[config.mk]
export PLATFORM = asap7
export DESIGN_NAME = ram_bist_flat
export DESIGN_NICKNAME = d
export VERILOG_FILES = /design/src/rtl/ram_bist_if.sv /design/src/rtl/ram_bist.sv /design/src/flat_wrapper.sv
export SDC_FILE = /design/constraint.sdc
export NUM_CORES = 1
export LEC_CHECK = 0
export BUFFER_PORTS_ARGS = -buffer_cell BUFx2_ASAP7_75t_R
export CAP_MARGIN = 25
export CORE_MARGIN = 3
export CORE_UTILIZATION = 40
export CORNER = BC
export CTS_CLUSTER_DIAMETER = 30
export DETAILED_ROUTE_END_ITERATION = 8
export GPL_ROUTABILITY_DRIVEN = 0
export GPL_TIMING_DRIVEN = 0
export SYNTH_ARGS = -nofsm -noshare
export SYNTH_HDL_FRONTEND = slang
export SYNTH_SLANG_ARGS = --single-unit
[constraint.sdc]
# times in ps, capacitances in fF
create_clock -name CLK -period 810 [get_ports CLK]
set_clock_uncertainty 5 [all_clocks]
set_input_delay 202.5 -clock CLK [delete_from_list [all_inputs] [get_ports CLK]]
set_output_delay 202.5 -clock CLK [all_outputs]
set_load 1 [all_outputs]
[src/rtl/ram_bist_if.sv]
// RAM-side bus of the BIST engine: write data, write enable, address, read data.
// Latency: none, plain wires; read data is combinational in address on the RAM side.
// Backpressure: none; the RAM accepts a write on every rising edge with mem_load=1.
//   master: the BIST engine (drives mem_in/mem_load/mem_address, samples mem_out)
//   slave : the RAM (samples write side, drives mem_out)
interface ram_bist_if #(
    parameter int ADDR_WIDTH = 12,
    parameter int DATA_WIDTH = 16
);
    logic [DATA_WIDTH-1:0] mem_in;
    logic                  mem_load;
    logic [ADDR_WIDTH-1:0] mem_address;
    logic [DATA_WIDTH-1:0] mem_out;

    modport master (
        output mem_in,
        output mem_load,
        output mem_address,
        input  mem_out
    );

    modport slave (
        input  mem_in,
        input  mem_load,
        input  mem_address,
        output mem_out
    );
endinterface

[src/rtl/ram_bist.sv]
// Memory BIST: fills every word with a 16-bit LFSR pattern, reads it all back and compares.
// Latency: 2*2^ADDR_WIDTH cycles from the edge sampling start to done.
// Backpressure: none; one word per cycle, start ignored while busy.
// Ports:
//   CLK, reset        clock, asynchronous active-high reset
//   start             begin a run (sampled in IDLE or DONE)
//   mem               RAM bus (master side of ram_bist_if)
//   busy, done        phase status (WRITE/READ, DONE)
//   pass              1 when done and no mismatches
//   err_count         saturating mismatch count
//   first_fail_addr   address of the first mismatching word, 0 if none
module ram_bist #(
    parameter int          ADDR_WIDTH = 12,
    parameter int          DATA_WIDTH = 16,
    parameter logic [15:0] SEED       = 16'hACE1
) (
    input  logic                  CLK,
    input  logic                  reset,
    input  logic                  start,
    ram_bist_if.master            mem,
    output logic                  busy,
    output logic                  done,
    output logic                  pass,
    output logic [15:0]           err_count,
    output logic [ADDR_WIDTH-1:0] first_fail_addr
);

    // An all-zero seed would lock the LFSR at zero; the polynomial is 16-bit only.
    generate
        if (SEED == 16'h0000) begin : g_bad_seed
            $error("ram_bist: SEED must be nonzero");
        end
        if (DATA_WIDTH != 16) begin : g_bad_width
            $error("ram_bist: DATA_WIDTH must be 16");
        end
    endgenerate

    localparam logic [1:0] S_IDLE  = 2'd0;
    localparam logic [1:0] S_WRITE = 2'd1;
    localparam logic [1:0] S_READ  = 2'd2;
    localparam logic [1:0] S_DONE  = 2'd3;

    localparam logic [ADDR_WIDTH-1:0] ADDR_LAST = '1;
    localparam logic [15:0]           ERR_MAX   = 16'hFFFF;

    logic [1:0]            state;
    logic [ADDR_WIDTH-1:0] addr;
    logic [15:0]           lfsr;
    logic                  fail_seen;

    logic [15:0]           lfsr_nxt;
    logic                  mismatch;
    logic                  at_last;

    // Fibonacci LFSR, taps x^16 + x^14 + x^13 + x^11 + 1.
    assign lfsr_nxt = {lfsr[14:0], lfsr[15] ^ lfsr[13] ^ lfsr[12] ^ lfsr[10]};
    assign mismatch = (mem.mem_out != lfsr);
    // Phase end is the all-ones address so the compare never relies on wrap-around.
    assign at_last  = (addr == ADDR_LAST);

    always_ff @(posedge CLK or posedge reset) begin
        if (reset) begin
            state           <= S_IDLE;
            addr            <= '0;
            lfsr            <= SEED;
            err_count       <= '0;
            first_fail_addr <= '0;
            fail_seen       <= 1'b0;
        end else begin
            case (state)
                S_IDLE, S_DONE: begin
                    if (start) begin
                        state           <= S_WRITE;
                        addr            <= '0;
                        lfsr            <= SEED;
                        err_count       <= '0;
                        first_fail_addr <= '0;
                        fail_seen       <= 1'b0;
                    end
                end

                S_WRITE: begin
                    if (at_last) begin
                        // Rewind the generator so the read phase regenerates the same stream.
                        state <= S_READ;
                        addr  <= '0;
                        lfsr  <= SEED;
                    end else begin
                        addr  <= addr + 1'b1;
                        lfsr  <= lfsr_nxt;
                    end
                end

                S_READ: begin
                    if (mismatch) begin
                        if (err_count != ERR_MAX) begin
                            err_count <= err_count + 16'd1;
                        end
                        if (!fail_seen) begin
                            first_fail_addr <= addr;
                            fail_seen       <= 1'b1;
                        end
                    end
                    addr <= addr + 1'b1;
                    lfsr <= lfsr_nxt;
                    if (at_last) begin
                        state <= S_DONE;
                    end
                end

                default: begin
                    state <= S_IDLE;
                end
            endcase
        end
    end

    // Gating with reset keeps a write from committing on the edge reset arrives,
    // independent of how quickly the state register clears.
    assign mem.mem_load    = (state == S_WRITE) && !reset;
    assign mem.mem_address = addr;
    assign mem.mem_in      = lfsr;

    assign busy = (state == S_WRITE) || (state == S_READ);
    assign done = (state == S_DONE);
    assign pass = done && (err_count == 16'd0);

endmodule

[src/flat_wrapper.sv]
// flat-port wrapper written by rule: the top's interface ports become plain ports
module ram_bist_flat 
#(
    parameter int          ADDR_WIDTH = 12,
    parameter int          DATA_WIDTH = 16,
    parameter logic [15:0] SEED       = 16'hACE1
)
  (CLK, reset, start, busy, done, pass, err_count, first_fail_addr, mem_mem_in, mem_mem_load, mem_mem_address, mem_mem_out);
  ram_bist_if #(.ADDR_WIDTH(ADDR_WIDTH), .DATA_WIDTH(DATA_WIDTH)) mem_i ();
  input  logic CLK;
  input  logic reset;
  input  logic start;
  output logic busy;
  output logic done;
  output logic pass;
  output logic [15:0] err_count;
  output logic [ADDR_WIDTH-1:0] first_fail_addr;
  output wire logic [$bits(mem_i.mem_in)-1:0] mem_mem_in;
  output wire logic [$bits(mem_i.mem_load)-1:0] mem_mem_load;
  output wire logic [$bits(mem_i.mem_address)-1:0] mem_mem_address;
  input wire logic [$bits(mem_i.mem_out)-1:0] mem_mem_out;
  assign mem_mem_in = mem_i.mem_in;
  assign mem_mem_load = mem_i.mem_load;
  assign mem_mem_address = mem_i.mem_address;
  assign mem_i.mem_out = mem_mem_out;
  ram_bist #(.ADDR_WIDTH(ADDR_WIDTH), .DATA_WIDTH(DATA_WIDTH), .SEED(SEED)) u_core (.CLK(CLK), .reset(reset), .start(start), .mem(mem_i), .busy(busy), .done(done), .pass(pass), .err_count(err_count), .first_fail_addr(first_fail_addr));
endmodule
==> flow_metrics.tcl <==
set metrics [dict create \
    internal_power_mw 0.262 \
    syn_avg_cell_area_sq_um 0.146 \
    relSlewSlack 0.708 \
    comb_power_share 0.367 \
    slew_viol_final 0 \
    core_area_sq_um 119 \
    reg2reg_depth 8 \
    cts.clk_slew.worst_paths_ps 15 \
    grt_pass1_wl_um 1870 \
    multiInputGateArea_sq_um 21.8 \
    p_leak_nw 30.8 \
    fin_setup_tns_ps 0 \
    pwr-share-clk 0.220 \
    grt_pass1_vias 3340 \
    synth_area_sq_um 49.2 \
    utilization 0.520 \
    yosysWarnings 1 \
    synth_area_leaders "DFFASRHQNx1 45%, INVx1 5.8%, OAI22x1 4.2%, AND3x1 3.9%, XNOR2x2 3.6%" \
    cts_tree "done" \
    final_nets 503 \
    final.fill_count 664 \
    clock.fmax_mhz 1860 \
    track_usage 0.0507 \
    switchingPower_mw 0.142 \
    final_hold_viol_count 0 \
    hp-class "flop to flop" \
    area_growth_pct 25.7 \
    n_antenna_cell 0 \
    portBuffers 78 \
    synth_top_area_frac 0.455 \
    worstPathCellList "BUFx2 -> INVx2 -> BUFx16f -> AND3x1 -> BUFx2" \
    synthFlopType "DFFASRHQNx1" \
    root_buffer "BUFx4" \
    arrival_ps 331 \
    cp-end-kind "primary output" \
    endpoint "mem_mem_load" \
    cts_resized 0 \
    row_count 40 \
    setup_violations 0 \
    drive_gt1_frac 0.348 \
    ir_worst_vdd_v 0.00215 \
    synth_top_area_cell "DFFASRHQNx1" \
    yosysMostFrequentCell "INVx1" \
    netSwitchingFraction 0.350 \
    hold_buffers 0 \
    finalCritPeriodShare 0.665 \
    cpPeakStageDelay_ps 34 \
    cts_made_buffers 9 \
    dpl_cell_area_sq_um 60.1 \
    start_util 0.413 \
    p_seq_frac 0.413 \
    dieArea_sq_um 292 \
    vias_per_cell 6.60 \
    post-dp-hpwl_um 955 \
    wl_per_cell_um 2.14 \
    synth-seq-cells 59 \
    synth_cell_type_count 38 \
    finalCriticalPeriod_ps 538 \
    cts.path.max_buffers 2 \
    ys_seq_area_frac 0.455 \
    outcome "complete, no violations" \
    synth_xor_xnor_area_share 0.0673 \
    clock_latency_ps 46 \
    die_w_um 17.1 \
    fin_area_sq_um 61.8 \
    synth-simple-area-share 0.168 \
    r2r-start "u_core.mem.mem_in[6]$_DFFE_PP1P_" \
    drcViolationCount 0 \
    ys_top_cells_by_count "65 x INVx1, 59 x DFFASRHQNx1, 22 x AND3x1" \
    wl_um 1220 \
    synth_compound_area_frac 0.208 \
    clock_sinks 59 \
    drv_cap 0 \
    cpMaxStageDelayCell "INVx2" \
    synthAdderAreaFrac 0 \
    synth_comb_area_leader "compound AO/OA/AOI/OAI gates" \
    drt-initial-drc-count 107 \
    timing.rr.end "u_core.first_fail_addr[0]$_DFFE_PP0P_" \
    cts_htree_levels 3 \
    critPathMaxFanout 35 \
    cp-start-kind "primary input" \
    cts_setup_buffers 0 \
    syn_inst 336 \
    gr-total-overflow 0 \
    powerDensity_mw_per_mm2 6540 \
    async_flop_share 1.00 \
    grt_max_degree 36 \
    antenna_left 0 \
    crit_start "reset" \
    rsz0062_at_grt "no" \
    critPathMostFrequentCell "BUFx2" \
    cp.required_ps 603 \
    drt_first_pass_iters 4 \
    die_h_um 17.1 \
    path_class "primary input to primary output" \
    vias 3754 \
    io_pins 79 \
    seq_area_sq_um 22.4 \
    tightestPinTransition_ps 93.4 \
    r2r_slack_ps 530 \
]
power groups by stage:
stage | clock network (mW) | registers, mW | logic [mW]
after floorplan | 0 | 0.165 | 0.106
after global placement | 0 | 0.170 | 0.148
after detailed placement | 0 | 0.169 | 0.150
after CTS | 0.0904 | 0.167 | 0.151
after global routing | 0.0941 | 0.169 | 0.158
final | 0.0888 | 0.167 | 0.148
worst min-delay path by stage:
stage	from	end	slack [ps]	cells past startpoint
floorplan	u_core.first_fail_addr[0]$_DFFE_PP0P_	u_core.first_fail_addr[0]$_DFFE_PP0P_	33	1
global placement	u_core.first_fail_addr[3]$_DFFE_PP0P_	u_core.first_fail_addr[3]$_DFFE_PP0P_	34	1
detailed placement	u_core.first_fail_addr[2]$_DFFE_PP0P_	u_core.first_fail_addr[2]$_DFFE_PP0P_	34	1
CTS	u_core.first_fail_addr[0]$_DFFE_PP0P_	u_core.first_fail_addr[0]$_DFFE_PP0P_	34	1
global route	u_core.first_fail_addr[0]$_DFFE_PP0P_	u_core.first_fail_addr[0]$_DFFE_PP0P_	35	1
finish	u_core.first_fail_addr[0]$_DFFE_PP0P_	u_core.first_fail_addr[0]$_DFFE_PP0P_	34	1
worst max-delay path: cells and delay by family:
family	cells	cell delay, ps
simple gates	1	22
buf+inv	4	90
cell families after synthesis:
logic type	after synthesis
buffers and inverters	84
AO/OA/AOI/OAI	86
flip-flops	59
other	1
XOR/XNOR	20
AND/OR/NAND/NOR	86
cells in the final DEF (no fill, tap or decap), drive strengths merged:
master,Yosys,routed
AND2,6,6
AND3,22,22
AND4,7,7
AND5,2,2
AO21,19,19
AO221,1,1
AO32,9,9
AOI21,12,12
AOI22,9,9
BUF,19,111
DFFASRHQN,59,59
INV,65,68
NAND2,9,9
NAND3,1,1
NOR2,11,11
NOR3,1,1
OA21,5,5
OA211,14,14
OAI21,3,3
OAI22,14,14
OR2,3,3
OR3,8,8
OR4,10,10
OR5,6,6
TIEHI,1,59
XNOR2,18,18
XOR2,2,2
per-layer routing:
| metal | GRT usage | vias to the layer above | wire length (um) |
|---|---|---|---|
| M1 | - | 1392 | - |
| M2 | 0.104 | 2070 | 433 |
| M3 | 0.0871 | 235 | 518 |
| M4 | 0.0413 | 57 | 202 |
| M5 | 0.0187 | 0 | 62 |
| M6 | 0 | 0 | 0 |
| M7 | 0 | - | 0 |
layout make-up:
| cell class | count | area share |
|---|---|---|
| Multi-Input combinational cell | 192 | 0.353 |
| Timing Repair Buffer | 79 | 0.0972 |
| Inverter | 65 | 0.0462 |
| Sequential cell | 59 | 0.362 |
| Buffer | 19 | 0.0342 |
| Tap cell | 80 | 0.0377 |
| Tie cell | 59 | 0.0417 |
| Clock inverter | 3 | 0.00401 |
| Clock buffer | 13 | 0.0245 |
sequential cells by signal, indices dropped and copies added (netlist names):
signal,count
u_core.fail_seen,1
u_core.first_fail_addr,12
u_core.mem.mem_address,12
u_core.state,2
u_core.mem.mem_in,16
u_core.err_count,16
through the flow:
step	setup WS [ps]	std cells	hold slack, ps	power [mW]
finish	272	569	34.0	0.404
detailed placement	273	553	33.8	0.320
CTS	275	569	34.3	0.408
global route	268	569	35.0	0.422
floorplan	233	394	32.5	0.270
global placement	170	552	33.7	0.318
Power figures use the tool's default switching activity.
